==> src/rtl/clock_switch_pkg.sv <==
// Shared types and helpers for the clock-source sequencer: FSM state encoding,
// channel limit and the sizing rule for the gate/settle wait counter.
package clock_switch_pkg;

    typedef enum logic [1:0] {
        ST_RUN    = 2'd0,
        ST_GATE   = 2'd1,
        ST_SWITCH = 2'd2
    } switch_state_t;

    localparam int MAX_CLKS = 16;

    // The wait counter is loaded with (length - 1) and counts down to zero,
    // so it only needs to hold the longer of the two phases minus one.
    function automatic int wait_cnt_width(input int gate_wait, input int settle);
        int longest;
        longest = (gate_wait > settle) ? gate_wait : settle;
        return (longest > 1) ? $clog2(longest) : 1;
    endfunction

endpackage

==> src/rtl/clk_presence_mon.sv <==
// Per-channel heartbeat presence monitor: synchronise each toggle, count its
// edges over a shared window and publish a presence bit at every window end.
module clk_presence_mon
    import clock_switch_pkg::*;
#(
    parameter int pN_CLKS    = 4,
    parameter int pWINDOW    = 1024,
    parameter int pMIN_EDGES = 4
) (
    input  logic               usb_clk,
    input  logic               reset_n,
    input  logic [pN_CLKS-1:0] heartbeat,
    output logic [pN_CLKS-1:0] present,
    output logic               present_valid
);

    localparam int CNT_W = $clog2(pMIN_EDGES + 1);
    localparam int WIN_W = (pWINDOW > 1) ? $clog2(pWINDOW) : 1;
    localparam logic [WIN_W-1:0] WIN_LAST = WIN_W'(pWINDOW - 1);
    localparam logic [CNT_W-1:0] CNT_SAT  = CNT_W'(pMIN_EDGES);

    logic [pN_CLKS-1:0] sync1_reg;
    logic [pN_CLKS-1:0] sync2_reg;
    logic [pN_CLKS-1:0] sync3_reg;
    logic [pN_CLKS-1:0] edge_seen;
    logic [WIN_W-1:0]   win_cnt_reg;
    logic               win_end;
    logic               present_valid_reg;

    // sync1/sync2 resolve metastability; sync3 holds the previous settled value
    always_ff @(posedge usb_clk or negedge reset_n) begin
        if (!reset_n) begin
            sync1_reg <= '0;
            sync2_reg <= '0;
            sync3_reg <= '0;
        end else begin
            sync1_reg <= heartbeat;
            sync2_reg <= sync1_reg;
            sync3_reg <= sync2_reg;
        end
    end

    assign edge_seen = sync2_reg ^ sync3_reg;
    assign win_end   = (win_cnt_reg == WIN_LAST);

    always_ff @(posedge usb_clk or negedge reset_n) begin
        if (!reset_n) begin
            win_cnt_reg       <= '0;
            present_valid_reg <= 1'b0;
        end else if (win_end) begin
            win_cnt_reg       <= '0;
            present_valid_reg <= 1'b1;
        end else begin
            win_cnt_reg <= win_cnt_reg + WIN_W'(1);
        end
    end

    genvar gi;
    generate
        for (gi = 0; gi < pN_CLKS; gi++) begin : g_chan
            logic [CNT_W-1:0] edge_cnt_reg;
            logic             chan_present_reg;

            // An edge seen on the terminal cycle seeds the next window's count.
            always_ff @(posedge usb_clk or negedge reset_n) begin
                if (!reset_n) begin
                    edge_cnt_reg     <= '0;
                    chan_present_reg <= 1'b0;
                end else if (win_end) begin
                    chan_present_reg <= (edge_cnt_reg >= CNT_SAT);
                    edge_cnt_reg     <= CNT_W'(edge_seen[gi]);
                end else if (edge_seen[gi] && (edge_cnt_reg != CNT_SAT)) begin
                    edge_cnt_reg <= edge_cnt_reg + CNT_W'(1);
                end
            end

            assign present[gi] = chan_present_reg;
        end
    endgenerate

    assign present_valid = present_valid_reg;

endmodule

==> src/rtl/clock_switch_ctrl.sv <==
// Glitch-safe clock-source sequencer: every source change is gated, switched,
// allowed to settle and ungated; optional fallback to source 0 on clock loss.
module clock_switch_ctrl
    import clock_switch_pkg::*;
#(
    parameter int pN_CLKS    = 4,
    parameter int pSEL_W     = $clog2(pN_CLKS),
    parameter int pWINDOW    = 1024,
    parameter int pMIN_EDGES = 4,
    parameter int pGATE_WAIT = 8,
    parameter int pSETTLE    = 64
) (
    input  logic               usb_clk,
    input  logic               reset_n,
    input  logic [pSEL_W-1:0]  I_sel_req,
    input  logic               I_sel_valid,
    input  logic               I_auto_fallback,
    input  logic               I_fault_clr,
    input  logic [pN_CLKS-1:0] I_clk_heartbeat,
    output logic [pSEL_W-1:0]  O_clk_sel,
    output logic               O_clk_en,
    output logic               O_busy,
    output logic [pN_CLKS-1:0] O_clk_present,
    output logic               O_present_valid,
    output logic               O_fault
);

    localparam int WAIT_W = wait_cnt_width(pGATE_WAIT, pSETTLE);
    localparam logic [WAIT_W-1:0] GATE_LOAD   = WAIT_W'(pGATE_WAIT - 1);
    localparam logic [WAIT_W-1:0] SETTLE_LOAD = WAIT_W'(pSETTLE - 1);

    switch_state_t      state_reg, state_next;
    logic [WAIT_W-1:0]  wait_cnt_reg, wait_cnt_next;
    logic [pSEL_W-1:0]  target_reg, target_next;
    logic [pSEL_W-1:0]  clk_sel_reg, clk_sel_next;
    logic               clk_en_reg, clk_en_next;
    logic               busy_reg, busy_next;
    logic               fault_reg, fault_next;
    logic               fault_set;

    logic [pN_CLKS-1:0] clk_present;
    logic               present_valid;
    logic               active_lost;
    logic               fallback_go;
    logic               req_in_range;
    logic               req_present;

    clk_presence_mon #(
        .pN_CLKS    (pN_CLKS),
        .pWINDOW    (pWINDOW),
        .pMIN_EDGES (pMIN_EDGES)
    ) u_presence (
        .usb_clk       (usb_clk),
        .reset_n       (reset_n),
        .heartbeat     (I_clk_heartbeat),
        .present       (clk_present),
        .present_valid (present_valid)
    );

    assign req_in_range = (int'(I_sel_req) < pN_CLKS);
    assign req_present  = req_in_range && clk_present[I_sel_req];

    // Loss of the active source; only actionable if source 0 is itself alive.
    assign active_lost = I_auto_fallback && present_valid &&
                         !clk_present[clk_sel_reg] && (clk_sel_reg != '0);
    assign fallback_go = active_lost && clk_present[0];

    always_ff @(posedge usb_clk or negedge reset_n) begin
        if (!reset_n) begin
            state_reg    <= ST_RUN;
            wait_cnt_reg <= '0;
            target_reg   <= '0;
            clk_sel_reg  <= '0;
            clk_en_reg   <= 1'b1;
            busy_reg     <= 1'b0;
            fault_reg    <= 1'b0;
        end else begin
            state_reg    <= state_next;
            wait_cnt_reg <= wait_cnt_next;
            target_reg   <= target_next;
            clk_sel_reg  <= clk_sel_next;
            clk_en_reg   <= clk_en_next;
            busy_reg     <= busy_next;
            fault_reg    <= fault_next;
        end
    end

    always_comb begin
        state_next    = state_reg;
        wait_cnt_next = wait_cnt_reg;
        target_next   = target_reg;
        fault_set     = 1'b0;
        case (state_reg)
            ST_RUN: begin
                if (active_lost) begin
                    fault_set = 1'b1;
                end
                // Fallback pre-empts any request arriving in the same cycle.
                if (fallback_go) begin
                    target_next   = '0;
                    wait_cnt_next = GATE_LOAD;
                    state_next    = ST_GATE;
                end else if (I_sel_valid) begin
                    if (!req_in_range || !present_valid || !req_present) begin
                        fault_set = 1'b1;
                    end else if (I_sel_req != clk_sel_reg) begin
                        target_next   = I_sel_req;
                        wait_cnt_next = GATE_LOAD;
                        state_next    = ST_GATE;
                    end
                end
            end
            ST_GATE: begin
                if (wait_cnt_reg == '0) begin
                    wait_cnt_next = SETTLE_LOAD;
                    state_next    = ST_SWITCH;
                end else begin
                    wait_cnt_next = wait_cnt_reg - WAIT_W'(1);
                end
            end
            ST_SWITCH: begin
                if (wait_cnt_reg == '0) begin
                    state_next = ST_RUN;
                end else begin
                    wait_cnt_next = wait_cnt_reg - WAIT_W'(1);
                end
            end
            default: begin
                state_next = ST_RUN;
            end
        endcase
    end

    // Outputs are registered from the next state so they line up with it.
    always_comb begin
        clk_en_next  = (state_next == ST_RUN);
        busy_next    = (state_next != ST_RUN);
        clk_sel_next = clk_sel_reg;
        if ((state_reg == ST_GATE) && (state_next == ST_SWITCH)) begin
            clk_sel_next = target_reg;
        end
        fault_next = fault_reg;
        if (I_fault_clr) begin
            fault_next = 1'b0;
        end
        if (fault_set) begin
            fault_next = 1'b1;
        end
    end

    assign O_clk_sel       = clk_sel_reg;
    assign O_clk_en        = clk_en_reg;
    assign O_busy          = busy_reg;
    assign O_clk_present   = clk_present;
    assign O_present_valid = present_valid;
    assign O_fault         = fault_reg;

endmodule

==> config.mk <==
export PLATFORM = asap7
export DESIGN_NAME = clock_switch_ctrl
export DESIGN_NICKNAME = d
export VERILOG_FILES = /design/src/rtl/clock_switch_pkg.sv /design/src/rtl/clk_presence_mon.sv /design/src/rtl/clock_switch_ctrl.sv
export SDC_FILE = /design/constraint.sdc
export NUM_CORES = 1
export LEC_CHECK = 0
export BUFFER_PORTS_ARGS = -buffer_cell BUFx4_ASAP7_75t_R
export CORE_MARGIN = 0.75
export CORE_UTILIZATION = 65
export CORNER = BC
export CTS_CLUSTER_SIZE = 12
export DETAILED_ROUTE_END_ITERATION = 8
export PLACE_DENSITY_LB_ADDON = 0.2
export SLEW_MARGIN = 30
export SYNTH_ARGS = -nofsm -noshare
export SYNTH_HDL_FRONTEND = slang
export SYNTH_HIERARCHICAL = 1
export SYNTH_MINIMUM_KEEP_SIZE = 0
export SYNTH_SLANG_ARGS = --single-unit
==> constraint.sdc <==
# times in ps, capacitances in fF
create_clock -name usb_clk -period 300 [get_ports usb_clk]
set_clock_uncertainty 15 [all_clocks]
set_input_delay 0 -clock usb_clk [delete_from_list [all_inputs] [get_ports usb_clk]]
set_output_delay 0 -clock usb_clk [all_outputs]
set_load 2 [all_outputs]
==> summary.md, run 1 <==
| Metric | Value |
|---|---|
| Synthesized cell area | `38.77 um2` |
| WS Path Type | `reg2reg` |
| Crit-path most repeated cell | `AO221x1` |
| First-pass GRT wire length | `1028 um` |
| CTS tree | `built` |
| Largest area contributor in the netlist | `DFFASRHQNx1` |
| Hold Crit Start | `I_clk_heartbeat[1]` |
| N_diodes | `0` |
| Final Slew Violations | `0` |
| Relative slew slack | `0.4574` |
| Hold worst-path end | `u_presence/sync1_reg[1]` |
| Status | `finished, final reports clean` |
| Synth-to-layout area growth | `23.05%` |
| Hold depth | `6` |
| Starting Density | `0.6688` |
| DRC | `0` |
| Routed WL | `609 um` |
| Core area | `57.97 um2` |
| Reg-to-reg critical path endpoint | `wait_cnt_reg[2]` |
| Mean number of vias per cell | `6.223` |
| GP Congestion | `0.5875` |
| Fmax | `4270 MHz` |
| Worst Max-Slew Pin Slew | `173.6 ps` |
| Worst EP required | `315 ps` |
| FF-to-FF Start | `O_clk_sel[0]` |
| Clock Pin Slew Worst Setup and Hold Paths | `40 ps` |
| Commonest cells after routing, fill and taps aside | `DFFASRHQNx1 (54), TIEHIx1 (54), BUFx2 (47)` |
| DIE AREA | `85.05 um2` |
| Total Neg Setup Slack | `0 ps` |
| Post-Syn Instances | `240` |
| Synth unique cells | `34` |
| CTS root buffer | `BUFx2` |
| Max clock buf depth | `2` |
| Final Hold Viols | `0` |
| Vias in the first global route | `2327` |
| Post-CTS resize count | `0` |
| Critical path launch point type | `flip-flop` |
| Synth top area cells | `DFFASRHQNx1 (53%), OA21x2 (4.7%), INVx1 (3.8%)` |
| Peak VDD IR | `3.873 mV` |
| DP HPWL | `383.7 um` |
| GRT Overall Usage | `0.09154` |
| Share of post-route cells with drive strength above 1 | `0.3665` |
| Yosys warnings | `33` |
| Setup Buffers After CTS | `0` |
| Crit path DAT | `249 ps` |
| Routed WL per cell | `1.493 um` |
| Crit-path max FO | `5` |
| Final Critical Period | `234.2 ps` |
| Row cnt | `28` |
| Routed Antenna Nets | `0` |
| Worst hold path class | `in2reg` |
| Syn Area/Cell | `0.1615 um2` |
| Later-pin clock latency in the skew report | `45 ps` |
| Die H | `9.222 um` |
| Final #Nets | `362` |
| Max stage delay cell, worst path | `DFFASRHQNx1` |
| R2R depth | `5` |
| Filler Cell Count | `240` |
| RSZ-0062 raised after global routing | `no` |
| H-tree Lvls | `2` |
| Synth Register Bits | `54` |
| Total power | `563.5 uW` |
| Vias post-DR | `2539` |
| WL M2 | `207 um` |
| Critical-path cell list | `OAI21x1 -> AND4x1 -> AND2x2 -> AO221x1 -> AO221x1` |
| Total grt overflow | `0` |
| Seq/Total Area, Yosys | `0.5280` |
| Drt initial violations | `54` |
| Final setup vio count | `0` |
| M3 WL post-DR | `329 um` |
| Final Cycle Share | `0.7806` |
| R2R setup slack | `66 ps` |
| Num CTS Buffers | `5` |
| DR pass1 iterations | `4` |
| Num ports | `21` |
| Max-cap violations | `0` |
| M4 wire length | `63 um` |
| Die W | `9.222 um` |
| P per Cell Area | `11810 mW/mm2` |
| Hold Buf Count CTS | `40` |
| Top cell type's share of synthesized area | `0.5280` |
| Largest net degree at the start of global routing | `55` |
| Max Used Layer | `M5` |
| Number of flip-flops in the largest register | `12` |
| Worst path max stage delay | `66 ps` |
| Buffers on Ports | `20` |
| P_leak | `0.02396 uW` |
| Critical path capture point type | `flip-flop` |
| CTS sink count | `54` |
[where the power goes]
part           leakage (uW)  internal, uW  switching, uW
sequential          0.00608           250           41.2
combinational        0.0174          84.1           61.2
clock              0.000442          32.2           94.4
[logic make-up after synthesis]
group                  synth area share
other                          0.002256
XOR/XNOR                        0.06657
buffers and inverters           0.06469
flip-flops                       0.5280
AND/OR/NAND/NOR                  0.1884
AO/OA/AOI/OAI                    0.1501
[metrics by stage]
stage                     hold slack (ps)  cell area [um2]  std cells  utilization  setup WS, ps
after floorplan                    -40.79            41.04        292            -         84.44
after global placement             -8.781            43.78        358       0.7553         76.60
after detailed placement           -8.734            43.78        358       0.7553         74.68
after CTS                          0.2349            47.56        406       0.8204         66.45
after global routing               0.4205            47.71        408       0.8229         60.54
final                               1.114            47.71        408       0.8229         65.81
[final cells by class]
cell class / instances / area [um2] / area share
Sequential cell: 54 / 20.47 / 0.4291
Multi-Input combinational cell: 139 / 15.70 / 0.3292
Timing Repair Buffer: 62 / 5.103 / 0.1070
Tie cell: 54 / 2.362 / 0.04951
Tap cell: 56 / 1.633 / 0.03423
Inverter: 35 / 1.575 / 0.03301
Clock inverter: 3 / 0.4957 / 0.01039
Clock buffer: 5 / 0.3645 / 0.007641
[synth_stat cells]
library cell,instances
NOR3x1,4
AO21x1,7
AO221x1,3
NOR3x2,1
BUFx2,6
OA21x2,18
AO32x1,1
AOI22x1,3
OA211x2,3
XOR2x2,8
NAND2x1,13
AND5x2,1
OAI21x1,11
AND4x1,4
OR4x2,1
INVx4,1
NAND3x1,3
AND2x2,15
OR3x1,12
OA22x2,1
TIEHIx1,2
DFFASRHQNx1,54
INVx1,34
BUFx6f,2
AO22x1,1
XNOR2x2,7
BUFx4f,1
BUFx3,1
OR2x2,2
NOR2x1,8
AND3x1,8
AOI21x1,2
AO211x2,1
XNOR2x1,1
[how the worst max path moves through the flow]
stage	startpoint	to	slack, ps
final	O_clk_sel[0]	wait_cnt_reg[2]	66
after global routing	O_clk_sel[0]	wait_cnt_reg[2]	61
after CTS	O_clk_sel[0]	wait_cnt_reg[2]	66
after detailed placement	wait_cnt_reg[0]	wait_cnt_reg[4]	75
after global placement	O_clk_sel[0]	wait_cnt_reg[2]	77
after floorplan	wait_cnt_reg[0]	wait_cnt_reg[4]	84
[per-layer routing]
| layer | global-route usage | vias up |
|---|---|---|
| M6 | 0 | 0 |
| M2 | 0.2137 | 1397 |
| M7 | 0 | - |
| M4 | 0.01999 | 14 |
| M3 | 0.1890 | 182 |
| M5 | 0.02494 | 0 |
| M1 | - | 946 |
[worst max-delay path, delay by kind of cell, from the launching register on]
family           cells  cell delay [ps]
AO/OA/AOI/OAI        3               87
flip-flops           1               66
AND/OR/NAND/NOR      2               52
No activity file was read; power rests on OpenSTA's default activity.
==> run 2: changes to the inputs <==
--- a/config.mk
+++ b/config.mk
@@ -7,7 +7,7 @@
 export LEC_CHECK = 0
 export BUFFER_PORTS_ARGS = -buffer_cell BUFx4_ASAP7_75t_R
 export CORE_MARGIN = 0.75
-export CORE_UTILIZATION = 65
+export CORE_UTILIZATION = 60
 export CORNER = BC
 export CTS_CLUSTER_SIZE = 12
 export DETAILED_ROUTE_END_ITERATION = 8
==> constraint.sdc (replaced) <==
# times in ps, capacitances in fF
create_clock -name usb_clk -period 220 [get_ports usb_clk]
set_clock_uncertainty 15 [all_clocks]
set_input_delay 0 -clock usb_clk [delete_from_list [all_inputs] [get_ports usb_clk]]
set_output_delay 0 -clock usb_clk [all_outputs]
set_load 2 [all_outputs]
==> summary.md, run 2 (synthesis results as in run 1) <==
| Metric | Value |
|---|---|
| DR pass1 iterations | `4` |
| Worst hold path class | `in2async` |
| GRT Overall Usage | `0.09034` |
| Drt initial violations | `51` |
| Final Hold Viols | `0` |
| Num CTS Buffers | `5` |
| Critical path launch point type | `flip-flop` |
| Buffers on Ports | `20` |
| Number of flip-flops in the largest register | `12` |
| Total power | `752.9 uW` |
| Mean number of vias per cell | `6.024` |
| RSZ-0062 raised after global routing | `no` |
| Max-cap violations | `0` |
| CTS sink count | `54` |
| Vias in the first global route | `2325` |
| N_diodes | `0` |
| R2R setup slack | `8 ps` |
| WS Path Type | `reg2reg` |
| CTS root buffer | `BUFx2` |
| P_leak | `0.02548 uW` |
| Crit path DAT | `226 ps` |
| Total grt overflow | `0` |
| Crit-path max FO | `4` |
| Status | `finished, final reports clean` |
| Core area | `62.58 um2` |
| Routed WL | `602 um` |
| DP HPWL | `419.5 um` |
| Final Cycle Share | `0.9655` |
| Commonest cells after routing, fill and taps aside | `DFFASRHQNx1 (54), TIEHIx1 (54), BUFx2 (44)` |
| Final #Nets | `372` |
| Vias post-DR | `2530` |
| Die W | `9.538 um` |
| Row cnt | `29` |
| Total Neg Setup Slack | `0 ps` |
| GP Congestion | `0.5876` |
| Worst EP required | `234 ps` |
| Routed Antenna Nets | `0` |
| Fmax | `4708 MHz` |
| Relative slew slack | `0.3918` |
| Largest net degree at the start of global routing | `55` |
| H-tree Lvls | `2` |
| CTS tree | `built` |
| Final setup vio count | `0` |
| DRC | `0` |
| Max clock buf depth | `2` |
| Final Slew Violations | `0` |
| Filler Cell Count | `308` |
| Num ports | `21` |
| Later-pin clock latency in the skew report | `43 ps` |
| First-pass GRT wire length | `1038 um` |
| Peak VDD IR | `4.828 mV` |
| P per Cell Area | `15540 mW/mm2` |
| Share of post-route cells with drive strength above 1 | `0.3867` |
| Starting Density | `0.6195` |
| Clock Pin Slew Worst Setup and Hold Paths | `35 ps` |
| Die H | `9.538 um` |
| Final Critical Period | `212.4 ps` |
| Critical path capture point type | `flip-flop` |
| DIE AREA | `90.97 um2` |
| Synth-to-layout area growth | `24.97%` |
| Routed WL per cell | `1.433 um` |
| Worst Max-Slew Pin Slew | `194.6 ps` |
run 2: repair_timing:
item	CTS	global route
hold endpoints to repair	64	7
setup buffers	0	1
setup endpoints to repair	0	5
gates resized for setup	0	1
hold buffers	35	3
run 2: critical path, stage by stage, from the launching register on:
cell         delay [ps]
DFFASRHQNx1          60
BUFx3                21
NOR2x1               10
AOI22x1              13
BUFx3                18
NAND2x1              13
AND4x1               24
BUFx2                14
AO21x1               11
run 2: worst paths after layout:
path	start	to	cells after the start
min in group usb_clk	I_clk_heartbeat[1]	u_presence/sync1_reg[1]	6
min reg2reg	u_presence/sync1_reg[2]	u_presence/sync2_reg[2]	1
max in group asynchronous	reset_n	O_clk_en	4
min	reset_n	u_presence/sync1_reg[3]	4
max reg2reg	O_clk_sel[0]	target_reg[1]	8
max	O_clk_sel[0]	target_reg[1]	8
run 2: report_power, final:
group	internal [uW]	switching [uW]
logic	114	82.0
clock network	43.0	116
registers	341	55.8
total	499	254
run 2: layout make-up:
class	count	area (um2)	share of cell area
clock buffers	6	0.4374	0.009028
multi-input cells	139	15.72	0.3244
well taps	58	1.691	0.03491
inverters	35	1.575	0.03250
flip-flops and latches	54	20.47	0.4225
clock inverters	2	0.1604	0.003310
repair buffers	72	6.036	0.1246
tie cells	54	2.362	0.04875
run 2: per-layer routing:
layer  vias to the layer above  wire (um)  global-route usage
M1                         966          -                   -
M2                        1406        223              0.2158
M3                         145        310              0.1806
M4                          13         57             0.02436
M5                           0         10             0.02308
M6                           0          0                   0
M7                           -          0                   0
run 2: metrics by stage:
| stage | cell area, um2 | cells | utilization | worst slack (ps) | hold WS, ps |
|---|---|---|---|---|---|
| finish | 48.45 | 420 | 0.7742 | 7.597 | 0.7333 |
| floorplan | 41.04 | 292 | - | 4.436 | -40.79 |
| detailed placement | 44.98 | 373 | 0.7188 | 8.759 | -8.721 |
| global placement | 44.98 | 373 | 0.7188 | 10.29 | -8.776 |
| CTS | 48.13 | 416 | 0.7691 | 1.493 | 0.1929 |
| global route | 48.45 | 420 | 0.7742 | 0.7997 | 0.4380 |
==> run 3: changes to the inputs <==
==> constraint.sdc (replaced) <==
# times in ps, capacitances in fF
create_clock -name usb_clk -period 220 [get_ports usb_clk]
set_clock_uncertainty 15 [all_clocks]
set_input_delay 11 -clock usb_clk [delete_from_list [all_inputs] [get_ports usb_clk]]
set_output_delay 11 -clock usb_clk [all_outputs]
set_load 2 [all_outputs]
==> summary.md, run 3 (synthesis results as in run 1) <==
| Metric | Value |
|---|---|
| Hold Crit Start | `I_sel_req[1]` |
| Total Neg Setup Slack | `0 ps` |
| Die H | `9.538 um` |
| FF-to-FF Start | `O_clk_sel[0]` |
| P per Cell Area | `15680 mW/mm2` |
| R2R setup slack | `11 ps` |
| Final Slew Violations | `0` |
| First-pass GRT wire length | `1012 um` |
| CTS root buffer | `BUFx2` |
| Die W | `9.538 um` |
| Buffers on Ports | `20` |
| Synth-to-layout area growth | `23.66%` |
| Final Critical Period | `209.5 ps` |
| Relative slew slack | `0.4666` |
| Final std cells w/o fill | `413` |
| Vias post-DR | `2518` |
| Core Util, Final | `0.7661` |
| CTS tree | `built` |
| Num CTS Buffers | `5` |
| Core area | `62.58 um2` |
| Critical path launch point type | `flip-flop` |
| Worst path max stage delay | `59 ps` |
| Worst path bufs/invs | `3` |
| Row cnt | `29` |
| Routed Antenna Nets | `0` |
| Final Cycle Share | `0.9522` |
| Crit-path max FO | `4` |
| Register area | `20.47 um2` |
| Final Hold Viols | `0` |
| Clock Pin Slew Worst Setup and Hold Paths | `35 ps` |
| Max clock buf depth | `2` |
| Final setup vio count | `0` |
| Total grt overflow | `0` |
| Reg-to-reg critical path endpoint | `O_fault` |
| Fmax | `4773 MHz` |
| DR pass1 iterations | `3` |
| Mean number of vias per cell | `6.097` |
| P_leak | `0.02513 uW` |
| GP Congestion | `0.5876` |
| DP HPWL | `419.5 um` |
| Final #Nets | `365` |
| Number of flip-flops in the largest register | `12` |
| Max stage delay cell, worst path | `DFFASRHQNx1` |
| Routed WL | `595 um` |
| Share of post-route cells with drive strength above 1 | `0.3746` |
| DRC | `0` |
| Worst hold path class | `in2reg` |
| Max-cap violations | `0` |
| Crit-path most repeated cell | `BUFx3` |
| CTS sink count | `54` |
| Later-pin clock latency in the skew report | `44 ps` |
| H-tree Lvls | `2` |
| Starting Density | `0.6195` |
| N_diodes | `0` |
| Status | `finished, final reports clean` |
| Largest net degree at the start of global routing | `55` |
| Multi-input combinational cell area | `15.72 um2` |
| Num ports | `21` |
| Hold depth | `5` |
| Vias in the first global route | `2291` |
| Critical-path cell list | `BUFx3 -> NOR2x1 -> AOI22x1 -> BUFx3 -> AND4x1 -> AO21x1 -> AO32x1 -> BUFx2` |
| Worst Max-Slew Pin Slew | `170.7 ps` |
| Filler Cell Count | `308` |
| Worst EP required | `236 ps` |
| Commonest cells after routing, fill and taps aside | `DFFASRHQNx1 (54), TIEHIx1 (54), BUFx2 (37)` |
| Hold worst-path end | `target_reg[1]` |
| CP delay by family, top | `flip-flops` |
| Critical path capture point type | `flip-flop` |
| GRT Overall Usage | `0.08821` |
| DIE AREA | `90.97 um2` |
| Drt initial violations | `58` |
| Peak VDD IR | `4.823 mV` |
| Dpl cells | `373` |
| R2R depth | `8` |
| RSZ-0062 raised after global routing | `no` |
| Crit path DAT | `226 ps` |
| Routed WL per cell | `1.441 um` |
| WS Path Type | `reg2reg` |
[run 3: cell types whose count changed in the layout (fill, tap and decap cells not counted), sizes merged]
cell | previous run | this run
BUF | 78 | 71
[run 3: how the worst max path moves through the flow]
stage | from | end | slack, ps | depth (start not counted)
final | O_clk_sel[0] | O_fault | 11 | 8
after global routing | O_clk_sel[0] | O_fault | 6 | 8
after global placement | O_clk_sel[0] | wait_cnt_reg[2] | 10 | 5
after CTS | O_clk_sel[0] | wait_cnt_reg[2] | 1 | 5
after floorplan | wait_cnt_reg[0] | wait_cnt_reg[4] | 4 | 7
after detailed placement | O_clk_sel[0] | wait_cnt_reg[2] | 9 | 5
[run 3: worst register-to-register path, stage by stage (launching register included)]
cell and delay (ps):
DFFASRHQNx1 59, BUFx3 20, NOR2x1 10, AOI22x1 14, BUFx3 17, AND4x1 22
AO21x1 12, AO32x1 17, BUFx2 13
[run 3: metrics by stage]
step / power [uW] / setup WS [ps] / area, um2 / hold WS (ps)
2_1_floorplan: 556.9 / 4.436 / 41.04 / -29.79
3_3_place_gp: 580.8 / 10.29 / 44.98 / 2.224
3_5_place_dp: 586.4 / 8.759 / 44.98 / 2.279
4_1_cts: 751.5 / 1.493 / 47.62 / 0.005183
5_1_grt: 778.1 / 5.593 / 47.94 / 3.548
6_report: 751.6 / 10.51 / 47.94 / 5.923
[run 3: what timing repair did]
item / in CTS / in global routing
resized for setup: 0 / 1
hold buffers: 28 / 3
setup buffers: 0 / 1
endpoints found under the setup margin: 0 / 3
hold endpoints to repair: 62 / 3
[run 3: per-layer routing]
| metal | track usage | wire length [um] | vias up | part of all wire |
|---|---|---|---|---|
| M2 | 0.2079 | 220 | 1401 | 0.37 |
| M6 | 0 | 0 | 0 | 0 |
| M1 | - | - | 952 | - |
| M4 | 0.02528 | 58 | 16 | 0.097 |
| M7 | 0 | 0 | - | 0 |
| M5 | 0.02356 | 12 | 0 | 0.020 |
| M3 | 0.1767 | 304 | 149 | 0.51 |
[run 3: area by class of cell]
class,count,area share
inverter,35,0.03285
timing repair buffer,65,0.1153
clock buffer,6,0.009124
multi-input combinational,139,0.3279
clock inverter,2,0.003346
tap,58,0.03528
tie,54,0.04927
sequential,54,0.4270
[run 3: power by group]
part           switching, uW  total [uW]  internal, uW
combinational           81.4         194           113
clock                    117         160          43.0
sequential              55.8         397           341
